`src/rtl/lcd_show_char_if.sv`:
```
// Pixel write stream from the glyph renderer to the LCD write engine.
// One pixel is transferred on each cycle where pix_valid and pix_ready are both high.
interface lcd_show_char_if;
  logic        pix_valid;
  logic        pix_ready;
  logic [8:0]  pix_x;
  logic [8:0]  pix_y;
  logic [15:0] pix_color;

  modport master (output pix_valid, pix_x, pix_y, pix_color, input pix_ready);
  modport slave  (input pix_valid, pix_x, pix_y, pix_color, output pix_ready);
endinterface

```
`src/rtl/lcd_show_char.sv`:
```
// Glyph renderer. It latches one character request and fetches each glyph
// row from a synchronous font ROM. Each row is then streamed to the LCD one
// pixel at a time, MSB of the row byte first.
module lcd_show_char #(
  parameter logic [15:0] FG_COLOR    = 16'hFFFF,
  parameter logic [15:0] BG_COLOR    = 16'h0000,
  parameter int          FONT16_BASE = 1140
) (
  input  logic              sys_clk,
  input  logic              sys_rst_n,
  input  logic              show_char_flag,
  input  logic [6:0]        ascii_num,
  input  logic [8:0]        start_x,
  input  logic [8:0]        start_y,
  input  logic              en_size,
  output logic              rom_rd_en,
  output logic [11:0]       rom_addr,
  input  logic [7:0]        rom_data,
  lcd_show_char_if.master   pix,
  output logic              show_char_done,
  output logic              busy
);

  typedef enum logic [2:0] {IDLE, RD, WAIT, PIX, DONE} state_t;

  typedef struct packed {
    logic [6:0] idx;
    logic [8:0] x0;
    logic [8:0] y0;
    logic       big;   // 1: 16x8 glyph, 0: 12x6 glyph
  } char_req_t;

  state_t     state;
  char_req_t  req;
  logic [3:0] row;
  logic [2:0] col;
  logic [7:0] shreg;

  logic [2:0]  last_col;
  logic [3:0]  last_row;
  logic [11:0] addr12;
  logic [11:0] addr16;

  assign last_col = req.big ? 3'd7  : 3'd5;
  assign last_row = req.big ? 4'd15 : 4'd11;

  // idx*12 = idx*8 + idx*4; idx*16 is a plain shift
  assign addr12 = {2'b00, req.idx, 3'b000} + {3'b000, req.idx, 2'b00} + {8'h00, row};
  assign addr16 = 12'(FONT16_BASE) + {1'b0, req.idx, 4'b0000} + {8'h00, row};

  // Outputs decode the state register; data outputs are forced to 0 outside their state
  assign rom_rd_en      = (state == RD);
  assign rom_addr       = (state == RD) ? (req.big ? addr16 : addr12) : 12'h000;
  assign pix.pix_valid  = (state == PIX);
  assign pix.pix_x      = (state == PIX) ? req.x0 + {6'b000000, col} : 9'h000;
  assign pix.pix_y      = (state == PIX) ? req.y0 + {5'b00000, row} : 9'h000;
  assign pix.pix_color  = (state == PIX) ? (shreg[7] ? FG_COLOR : BG_COLOR) : 16'h0000;
  assign show_char_done = (state == DONE);
  assign busy           = (state != IDLE);

  // Control FSM: row fetch, per-pixel handshake and row/column sequencing
  always_ff @(posedge sys_clk or negedge sys_rst_n) begin
    if (!sys_rst_n) begin
      state <= IDLE;
      req   <= '0;
      row   <= 4'd0;
      col   <= 3'd0;
      shreg <= 8'h00;
    end else begin
      case (state)
        IDLE: begin
          if (show_char_flag) begin
            // Out-of-table glyph indices fall back to the space glyph
            req.idx <= (ascii_num > 7'd94) ? 7'd0 : ascii_num;
            req.x0  <= start_x;
            req.y0  <= start_y;
            req.big <= en_size;
            row     <= 4'd0;
            col     <= 3'd0;
            state   <= RD;
          end
        end
        RD: state <= WAIT;
        WAIT: begin
          shreg <= rom_data;
          col   <= 3'd0;
          state <= PIX;
        end
        PIX: begin
          if (pix.pix_ready) begin
            shreg <= {shreg[6:0], 1'b0};
            if (col == last_col) begin
              col <= 3'd0;
              if (row == last_row) begin
                state <= DONE;
              end else begin
                row   <= row + 4'd1;
                state <= RD;
              end
            end else begin
              col <= col + 3'd1;
            end
          end
        end
        DONE:    state <= IDLE;
        default: state <= IDLE;
      endcase
    end
  end

endmodule

```
`src/flat_wrapper.sv`:
```
// flat-port wrapper written by rule: the top's interface ports become plain ports
module lcd_show_char_flat 
#(
  parameter logic [15:0] FG_COLOR    = 16'hFFFF,
  parameter logic [15:0] BG_COLOR    = 16'h0000,
  parameter int          FONT16_BASE = 1140
)
  (sys_clk, sys_rst_n, show_char_flag, ascii_num, start_x, start_y, en_size, rom_rd_en, rom_addr, rom_data, show_char_done, busy, pix_pix_valid, pix_pix_x, pix_pix_y, pix_pix_color, pix_pix_ready);
  lcd_show_char_if pix_i ();
  input  logic sys_clk;
  input  logic sys_rst_n;
  input  logic show_char_flag;
  input  logic [6:0] ascii_num;
  input  logic [8:0] start_x;
  input  logic [8:0] start_y;
  input  logic en_size;
  output logic rom_rd_en;
  output logic [11:0] rom_addr;
  input  logic [7:0] rom_data;
  output logic show_char_done;
  output logic busy;
  output wire logic [$bits(pix_i.pix_valid)-1:0] pix_pix_valid;
  output wire logic [$bits(pix_i.pix_x)-1:0] pix_pix_x;
  output wire logic [$bits(pix_i.pix_y)-1:0] pix_pix_y;
  output wire logic [$bits(pix_i.pix_color)-1:0] pix_pix_color;
  input wire logic [$bits(pix_i.pix_ready)-1:0] pix_pix_ready;
  assign pix_pix_valid = pix_i.pix_valid;
  assign pix_pix_x = pix_i.pix_x;
  assign pix_pix_y = pix_i.pix_y;
  assign pix_pix_color = pix_i.pix_color;
  assign pix_i.pix_ready = pix_pix_ready;
  lcd_show_char #(.FG_COLOR(FG_COLOR), .BG_COLOR(BG_COLOR), .FONT16_BASE(FONT16_BASE)) u_core (.sys_clk(sys_clk), .sys_rst_n(sys_rst_n), .show_char_flag(show_char_flag), .ascii_num(ascii_num), .start_x(start_x), .start_y(start_y), .en_size(en_size), .rom_rd_en(rom_rd_en), .rom_addr(rom_addr), .rom_data(rom_data), .pix(pix_i), .show_char_done(show_char_done), .busy(busy));
endmodule
```
`config.mk`:
```
export PLATFORM = ihp-sg13g2
export DESIGN_NAME = lcd_show_char_flat
export DESIGN_NICKNAME = d
export VERILOG_FILES = /design/src/rtl/lcd_show_char_if.sv /design/src/rtl/lcd_show_char.sv /design/src/flat_wrapper.sv
export SDC_FILE = /design/constraint.sdc
export NUM_CORES = 1
export LEC_CHECK = 0
export ABC_CLOCK_PERIOD_IN_PS = 1500
export BUFFER_PORTS_ARGS = -buffer_cell sg13g2_buf_2
export CELL_PAD_IN_SITES_DETAIL_PLACEMENT = 0
export CELL_PAD_IN_SITES_GLOBAL_PLACEMENT = 1
export CORE_UTILIZATION = 40
export DETAILED_ROUTE_END_ITERATION = 10
export GPL_TIMING_DRIVEN = 0
export PLACE_DENSITY = 0.86
export SYNTH_ARGS = -nofsm -noshare
export SYNTH_HDL_FRONTEND = slang
export SYNTH_SLANG_ARGS = --single-unit
```
`constraint.sdc`:
```
create_clock -name sys_clk -period 1.5 [get_ports sys_clk]
set_input_delay 0.15 -clock sys_clk [delete_from_list [all_inputs] [get_ports sys_clk]]
set_output_delay 0.15 -clock sys_clk [all_outputs]
set_load 0.02 [all_outputs]
```
==> results of run 1 <==
==> tightest hold or removal path: cells and delay by family <==
kind / cells / cell delay (ns)
buffers and inverters: 2 / 0.09
AOI/OAI and AO/OA: 1 / 0.06
==> cell type report <==
class / instances / area, µm²
clock inverter: 4 / 21.8
timing repair buffer: 189 / 2510
fill: 747 / 5870
clock buffer: 9 / 131
inverter: 21 / 129
sequential: 44 / 2170
multi-input combinational: 293 / 3330
buffer: 41 / 818
==> synth_stat cells (all sizes together), types with 5 or more instances <==
cell	count	area, µm²
nor3	8	94.3
xor2	11	160
dfrbpq	44	2160
nand2b	7	63.5
nor2b	8	79.8
o21ai	25	227
a21oi	28	265
nand2	23	167
buf	48	639
nor2	44	323
and2	11	99.8
nand3b	5	63.5
a22oi	12	130
a21o	13	165
or2	5	45.4
mux2	33	601
xnor2	23	334
nand3	16	145
inv	21	122
==> where the power goes <==
| part | total (µW) | switching, µW | internal, µW |
|---|---|---|---|
| registers | 2150 | 147 | 2000 |
| logic | 5070 | 1990 | 3080 |
| clock network | 519 | 290 | 229 |
==> metal layers <==
layer,share of wire,GRT usage
Metal3,0.36,0.104
Metal2,0.56,0.215
Metal4,0.079,0.00320
Metal5,0.0012,0
==> cell families (layout without fill, tap and decap cells) <==
group                  count (synthesis)  after routing  synth area share
multiplexers                          33             33            0.0974
XOR/XNOR                              34             34            0.0800
AND/OR/NAND/NOR                      144            144             0.213
flip-flops                            44             44             0.350
buffers and inverters                 69            264             0.123
AO/OA/AOI/OAI                         82             82             0.137
==> state kept, by name, summed over array words and instances (netlist names) <==
signal and flops:
u_core.req 26, u_core.row 4, u_core.col 3, u_core.state 3, u_core.shreg 8
==> worst paths after layout <==
path                            startpoint               to  slack, ns  cells after the start
min in group asynchronous        sys_rst_n    u_core.col[0]       0.30                      2
max in group asynchronous        sys_rst_n   u_core.req[15]       0.60                      4
setup / recovery           u_core.state[1]  u_core.shreg[1]      -0.11                     17
hold reg to reg            u_core.shreg[4]  u_core.shreg[4]       0.32                      1
hold / removal                ascii_num[4]   u_core.req[23]        0.1                      3
setup reg to reg           u_core.state[1]  u_core.shreg[1]      -0.11                     17
==> metrics by stage <==
stage	setup WS, ns	TNS [ns]	instances	total power [µW]	util
2_1_floorplan	0.293	0	406	4090	-
3_5_place_dp	-0.357	-11.20	526	4950	0.480
4_1_cts	-0.0618	-0.205	580	6470	0.554
5_1_grt	-0.248	-4.00	601	8110	0.608
6_report	-0.114	-0.844	601	7740	0.608
3_3_place_gp	0.189	0	493	4810	0.464
==> cell usage in the layout (no fill, tap or decap), types with 7 or more instances in the layout <==
cell | netlist | layout
buf_2 | 8 | 79
buf_1 | 20 | 75
buf_8 | 11 | 55
nor2_1 | 43 | 36
dfrbpq_1 | 44 | 35
mux2_1 | 32 | 32
o21ai_1 | 25 | 25
inv_1 | 19 | 23
a21oi_1 | 26 | 23
xnor2_1 | 23 | 23
nand2_1 | 23 | 18
nand3_1 | 16 | 16
buf_4 | 8 | 15
buf_16 | 1 | 15
a21o_1 | 13 | 13
a22oi_1 | 12 | 12
xor2_1 | 11 | 11
and2_1 | 11 | 10
dfrbpq_2 | 0 | 9
nor2_2 | 1 | 8
nand2b_1 | 7 | 7
==> what timing repair did <==
action	in CTS	in global routing
resized for setup	107	65
setup buffers	47	27
setup endpoints to repair	72	47
pin swaps	27	33
==> impl_metrics.ini, run 1 <==
[global_routing]
groute.usage.overall = 0.0772
antenna_found_initial = 0
grt_first_pass_wirelength_um = 22800
grt_overflow = 0
grt_start_max_net_pins = 9
grt_pass1_vias = 3465

[pwr]
ir_drop_mv = 7.90
power.leakage_uw = 0.464
powerDensity_mw_per_mm2 = 849

[routing]
drtPass1Iterations = 5
metal3WireLength_um = 5870
wl_metal2_um = 9240
wl_metal4_um = 1300
drc = 0
ant_nets = 0
wire_per_inst_um = 27.3
totalWireLength_um = 16400
viasPerCell = 6.10
via_count = 3668
dr.first_iter.drc_count = 244

[finish]
drive_gt1_frac = 0.343
finalInstanceArea_mm2 = 0.00911
antenna_cells = 0
finish.net_count = 637
syn2layout_area_growth_pct = 47.8

[timing]
drv_fanout = 0
period_share = 1.08
fin_skew_ns = 0.0120
max_slew_margin = 0.901
fmax_ghz = 0.620
tightestPinTransition_ns = 0.248
rsz0062_at_grt = yes
setup_viol = 20
setup_ws_ns = -0.114
hold_slack_ns = 0.0983
final_max_slew_viol_count = 0
min_period_ns = 1.61
finalHoldViolations = 0

[place]
dp_hpwl_um = 10600
postPlaceCellArea_mm2 = 0.00720
io_buffers = 87
routabilityCongestion = 0.513

[clock_tree]
cts_buffers = 9
cts_tree = built
clock-root-buffer = buf_4
cts.path.max_buffers = 2
cts_sinks = 44
clk_pin_slew_ns = 0.06
cts_max_level = 3
hold_buffers = 0
worstSkewPairLatency_ns = 0.24

[setup_path]
critPathTopFamily = buffers and inverters
path_class = register to register
cpMaxStageDelayCell = dfrbpq_2
crit_fanout = 7
critPathMaxStageDelay_ns = 0.21
path_cells = buf_16 -> nor2b_2 -> nand2_2 -> buf_1 -> buf_1 -> buf_2 -> buf_1 -> buf_1 -> buf_1 -> buf_2 -> buf_2 -> buf_1 -> buf_1 -> buf_1 -> nor2_2 -> a21oi_1 -> a21oi_1
worst_ep_required_time_ns = 1.61
arrival_ns = 1.72
startpoint_type = register
crit_path_frequent_cell = buf_1
end_kind = register
worst-path-buf-inv = 12

[flow_run]
max_cap_violations = 0

[floorplan]
die-width_um = 159
n_tap_cell = 0
die_h_um = 159
io_pins = 88
coreArea_mm2 = 0.0150
fp.dieArea_mm2 = 0.0253
initial_core_util = 0.412
num_rows = 32

[synthesis]
synth_ff_type = dfrbpq_1
synthCells = 406
postSynthAreaPerCell_um2 = 15.2
syn_area_mm2 = 0.00617
syn_nets = 444
synthDistinctLibCells = 38
ys_seq_area_frac = 0.350
ys_seq_elements = 44
yosysWarnings = 1

[status]
violations = negative setup slack
status = finished with violations

[min_path]
hold_class = input port to register
Power figures use the tool's default switching activity.
==> run 2: changes to the inputs <==
--- a/config.mk
+++ b/config.mk
@@ -16,3 +16,4 @@
 export SYNTH_ARGS = -nofsm -noshare
 export SYNTH_HDL_FRONTEND = slang
 export SYNTH_SLANG_ARGS = --single-unit
+export TNS_END_PERCENT = 1
==> impl_metrics.ini, run 2 (same netlist as run 1, synthesis figures left out) <==
[status]
status = finished with violations
violations = negative setup slack

[finish]
syn2layout_area_growth_pct = 34.9
antenna_cells = 0
fin_cells = 572
top_regs = u_core.req (26), u_core.shreg (8), u_core.row (4)
fin_util = 0.555
largest_reg_flops = 26
finalInstanceArea_mm2 = 0.00832
mostFrequentLayoutCell = buf_2
drive_gt1_frac = 0.348
finish.net_count = 608
final_cell_mix = 99 x buf_2, 47 x buf_1, 38 x nor2_1, 37 x buf_8, 35 x dfrbpq_1
regMostFlops = u_core.req

[routing]
viasPerCell = 5.72
wl_metal4_um = 355
totalWireLength_um = 14000
metal3WireLength_um = 5340
via_count = 3269
drtPass1Iterations = 4
wl_metal2_um = 8340
wire_per_inst_um = 24.5
drc = 0
ant_nets = 0
dr.first_iter.drc_count = 156

[clock_tree]
cts_max_level = 3
cts.path.max_buffers = 2
worstSkewPairLatency_ns = 0.23
cts_tree = built
cts_buffers = 9
clock-root-buffer = buf_4
hold_buffers = 0
clk_pin_slew_ns = 0.05
cts_sinks = 44

[place]
dp_hpwl_um = 10600
io_buffers = 87
dpl.cell_count = 526
postPlaceCellArea_mm2 = 0.00720
routabilityCongestion = 0.513

[global_routing]
antenna_found_initial = 0
grt_start_max_net_pins = 9
grt_pass1_vias = 3364
grt_first_pass_wirelength_um = 22000
groute.usage.overall = 0.0747
grt_overflow = 0

[setup_path]
startpoint_type = register
crit_fanout = 8
arrival_ns = 1.46
worst_ep_required_time_ns = 1.35
path_class = register to output pin
end_kind = output pin

[floorplan]
initial_core_util = 0.412
n_tap_cell = 0
die_h_um = 159
coreArea_mm2 = 0.0150
io_pins = 88
fp.dieArea_mm2 = 0.0253
num_rows = 32
die-width_um = 159

[timing]
setup_viol = 14
drv_fanout = 0
fin_skew_ns = 0.00603
final_max_slew_viol_count = 0
fmax_ghz = 0.622
setup_tns_ns = -0.427
tightestPinTransition_ns = 0.233
max_slew_margin = 0.907
rsz0062_at_grt = yes
period_share = 1.07
setup_ws_ns = -0.108
finalHoldViolations = 0
min_period_ns = 1.61

[min_path]
hold_class = input port to register

[pwr]
powerDensity_mw_per_mm2 = 776
ir_drop_mv = 6.66
power.leakage_uw = 0.484

[flow_run]
max_cap_violations = 0
[run 2: cell types whose count changed in the layout (fill, tap and decap cells not counted), moves of 6 or more]
cell / before / now
buf_8: 55 / 37
buf_16: 15 / 6
buf_4: 15 / 21
buf_2: 79 / 99
buf_1: 75 / 47
[run 2: path summary, 6_finish.rpt]
| path | slack (ns) | endpoint | cells after the start | start |
|---|---|---|---|---|
| min in group asynchronous | 0.31 | u_core.col[0] | 2 | sys_rst_n |
| max reg2reg | 0.10 | u_core.req[7] | 9 | u_core.state[1] |
| max in group asynchronous | 0.61 | u_core.req[15] | 4 | sys_rst_n |
| min | 0.1 | u_core.req[23] | 3 | ascii_num[4] |
| min reg2reg | 0.32 | u_core.shreg[1] | 2 | u_core.shreg[1] |
| max | -0.11 | rom_addr[9] | 10 | u_core.req[21] |
[run 2: final cells by class]
class                   count  area [µm²]
clock inverters             4        21.8
plain buffers              45         653
flip-flops and latches     44        2170
fillers                   833        6660
inverters                  21         129
clock buffers               9         131
repair buffers            156        1910
multi-input cells         293        3310
[run 2: layer usage]
| layer | track usage | vias up | part of all wire |
|---|---|---|---|
| Metal2 | 0.209 | 1492 | 0.59 |
| Metal3 | 0.101 | 49 | 0.38 |
| Metal4 | 0.00195 | 0 | 0.025 |
| Metal1 | - | 1728 | - |
| Metal5 | 0 | - | 0 |
[run 2: through the flow]
step | hold slack [ns] | setup slack, ns | power (µW)
after floorplan | 0.247 | 0.293 | 4090
after global placement | 0.294 | 0.189 | 4810
after detailed placement | 0.299 | -0.357 | 4950
after CTS | 0.0812 | -0.0618 | 6400
after global routing | 0.0779 | -0.239 | 6800
final | 0.0981 | -0.108 | 6460
[run 2: report_power, final]
| group | total, µW | switching (µW) | internal (µW) |
|---|---|---|---|
| sequential | 2140 | 134 | 2000 |
| combinational | 3810 | 1640 | 2170 |
| clock | 511 | 282 | 229 |
| total | 6460 | 2060 | 4400 |
[run 2: critical path, cell delays in order (launching register included)]
cell      delay (ns)
dfrbpq_2        0.20
buf_8           0.08
buf_16          0.07
nor2b_2         0.11
nand3_1         0.11
nand3_1         0.12
buf_1           0.09
nand4_1         0.17
a21oi_2         0.09
nand3b_1        0.08
buf_2           0.10
[run 2: what timing repair did]
item / 4_1_cts / 5_1_grt
setup buffers: 30 / 6
pin swaps: 21 / 18
gates resized for setup: 100 / 18
endpoints found under the setup margin: 72 / 49
==> run 3: changes to the inputs <==
--- a/config.mk
+++ b/config.mk
@@ -9,10 +9,10 @@
 export BUFFER_PORTS_ARGS = -buffer_cell sg13g2_buf_2
 export CELL_PAD_IN_SITES_DETAIL_PLACEMENT = 0
 export CELL_PAD_IN_SITES_GLOBAL_PLACEMENT = 1
-export CORE_UTILIZATION = 40
+export CORE_UTILIZATION = 43
 export DETAILED_ROUTE_END_ITERATION = 10
 export GPL_TIMING_DRIVEN = 0
-export PLACE_DENSITY = 0.86
+export PLACE_DENSITY = 0.91
 export SYNTH_ARGS = -nofsm -noshare
 export SYNTH_HDL_FRONTEND = slang
 export SYNTH_SLANG_ARGS = --single-unit
==> impl_metrics.ini, run 3 (same netlist as run 1, synthesis figures left out) <==
[status]
status = finished with violations
violations = negative setup slack

[timing]
tightestPinTransition_ns = 0.249
period_share = 1.02
rsz0062_at_grt = yes
fin_skew_ns = 0.00515
drv_fanout = 0
max_slew_margin = 0.901
fmax_ghz = 0.655
setup_viol = 19
min_period_ns = 1.53
setup_ws_ns = -0.0268
finalHoldViolations = 0
final_max_slew_viol_count = 0

[setup_path]
ff2ff_path_depth = 9
path_class = register to output pin
end_kind = output pin
r2r_slack_ns = 0.10
r2r_start = u_core.state[2]
worst_ep_required_time_ns = 1.35
timing.rr.end = u_core.req[5]
arrival_ns = 1.38
startpoint_type = register
crit_fanout = 8

[clock_tree]
cts.path.max_buffers = 2
cts_sinks = 44
hold_buffers = 0
cts_buffers = 9
cts_tree = built
cts_max_level = 3
clock-root-buffer = buf_4
clk_pin_slew_ns = 0.05
worstSkewPairLatency_ns = 0.23

[routing]
totalWireLength_um = 14600
wire_per_inst_um = 25.6
ant_nets = 0
viasPerCell = 5.81
drc = 0
dr.first_iter.drc_count = 245
drtPass1Iterations = 4
via_count = 3318

[pwr]
switching_share = 0.327
power.leakage_uw = 0.424
ir_drop_mv = 3.94
pwr-share-comb = 0.596
p_switching_uw = 2150
p_int_uw = 4410
power_frac_seq = 0.327
powerDensity_mw_per_mm2 = 788
pwr-share-clk = 0.076

[global_routing]
grt_pass1_vias = 3450
antenna_found_initial = 0
grt_first_pass_wirelength_um = 22800
grt_overflow = 0
groute.usage.overall = 0.0834
grt_start_max_net_pins = 9

[floorplan]
n_tap_cell = 0
io_pins = 88
initial_core_util = 0.442
die-width_um = 155
num_rows = 31
fp.dieArea_mm2 = 0.0240
coreArea_mm2 = 0.0139
die_h_um = 155

[finish]
finalInstanceArea_mm2 = 0.00833
final.fill_count = 728
mostFrequentLayoutCell = buf_2
regMostFlops = u_core.req
final_cell_mix = 99 x buf_2, 46 x buf_1, 37 x buf_8, 35 x dfrbpq_1, 33 x nor2_1
drive_gt1_frac = 0.368
largest_reg_flops = 26
antenna_cells = 0
syn2layout_area_growth_pct = 35.0
top_regs = u_core.req (26), u_core.shreg (8), u_core.row (4)
finish.net_count = 607

[min_path]
min_from = rom_data[0]
whs_endpoint = u_core.shreg[0]
hold_class = input port to register
hold_path_depth = 3

[place]
place_ws_ns = -0.354
postPlaceCellArea_mm2 = 0.00720
io_buffers = 87
routabilityCongestion = 0.508
dp_hpwl_um = 10600

[flow_run]
max_cap_violations = 0
## run 3: worst max path at each step
| stage | to | depth (start not counted) | startpoint | slack [ns] |
|---|---|---|---|---|
| 2_1_floorplan | pix_pix_color[10] | 7 | u_core.state[1] | 0.29 |
| 3_3_place_gp | pix_pix_x[8] | 8 | u_core.col[0] | 0.19 |
| 3_5_place_dp | pix_pix_color[15] | 12 | u_core.state[1] | -0.35 |
| 4_1_cts | rom_addr[10] | 9 | u_core.req[21] | -0.04 |
| 5_1_grt | rom_addr[9] | 10 | u_core.req[20] | -0.16 |
| 6_report | pix_pix_color[14] | 11 | u_core.state[1] | -0.03 |
## run 3: stage by stage
step / std cells / setup TNS [ns] / hold slack, ns / utilization / power (µW)
final: 571 / -0.330 / 0.100 / 0.597 / 6560
after global routing: 571 / -3.48 / 0.0752 / 0.597 / 6900
after CTS: 564 / -0.332 / 0.0804 / 0.587 / 6420
after detailed placement: 527 / -13.50 / 0.302 / 0.516 / 4960
after global placement: 493 / 0 / 0.296 / 0.499 / 4800
after floorplan: 406 / 0 / 0.247 / - / 4090
## run 3: worst max-delay path, stage by stage, from the launching register on
cell and delay [ns]:
dfrbpq_2 0.21, buf_16 0.07, buf_8 0.07, nor2b_2 0.11
nand2_2 0.09, buf_8 0.12, inv_8 0.03, buf_16 0.07
and2_2 0.12, buf_8 0.09, buf_2 0.08, buf_8 0.08
## run 3: power groups by stage
stage	registers, µW	logic [µW]	clock network (µW)
3_5_place_dp	2140	2820	0
4_1_cts	2140	3770	510
6_report	2150	3910	501
3_3_place_gp	2130	2660	0
2_1_floorplan	2110	1980	0
5_1_grt	2170	4170	557
## run 3: what timing repair did
| item | CTS | global route |
|---|---|---|
| endpoints found under the setup margin | 71 | 56 |
| pin swaps | 22 | 25 |
| setup buffers | 27 | 9 |
| gates resized for setup | 107 | 27 |
## run 3: area by class of cell
class / instances / area [µm²] / area share
timing repair buffer: 156 / 1870 / 0.224
clock buffer: 9 / 131 / 0.0157
inverter: 21 / 129 / 0.0155
multi-input combinational: 293 / 3350 / 0.403
clock inverter: 4 / 21.8 / 0.00261
sequential: 44 / 2170 / 0.261
buffer: 44 / 653 / 0.0784
## run 3: layer usage
| metal | vias up | wire, µm | track usage |
|---|---|---|---|
| Metal5 | - | 0 | 0 |
| Metal4 | 0 | 773 | 0.00153 |
| Metal3 | 113 | 5550 | 0.110 |
| Metal2 | 1474 | 8320 | 0.237 |
| Metal1 | 1731 | - | - |
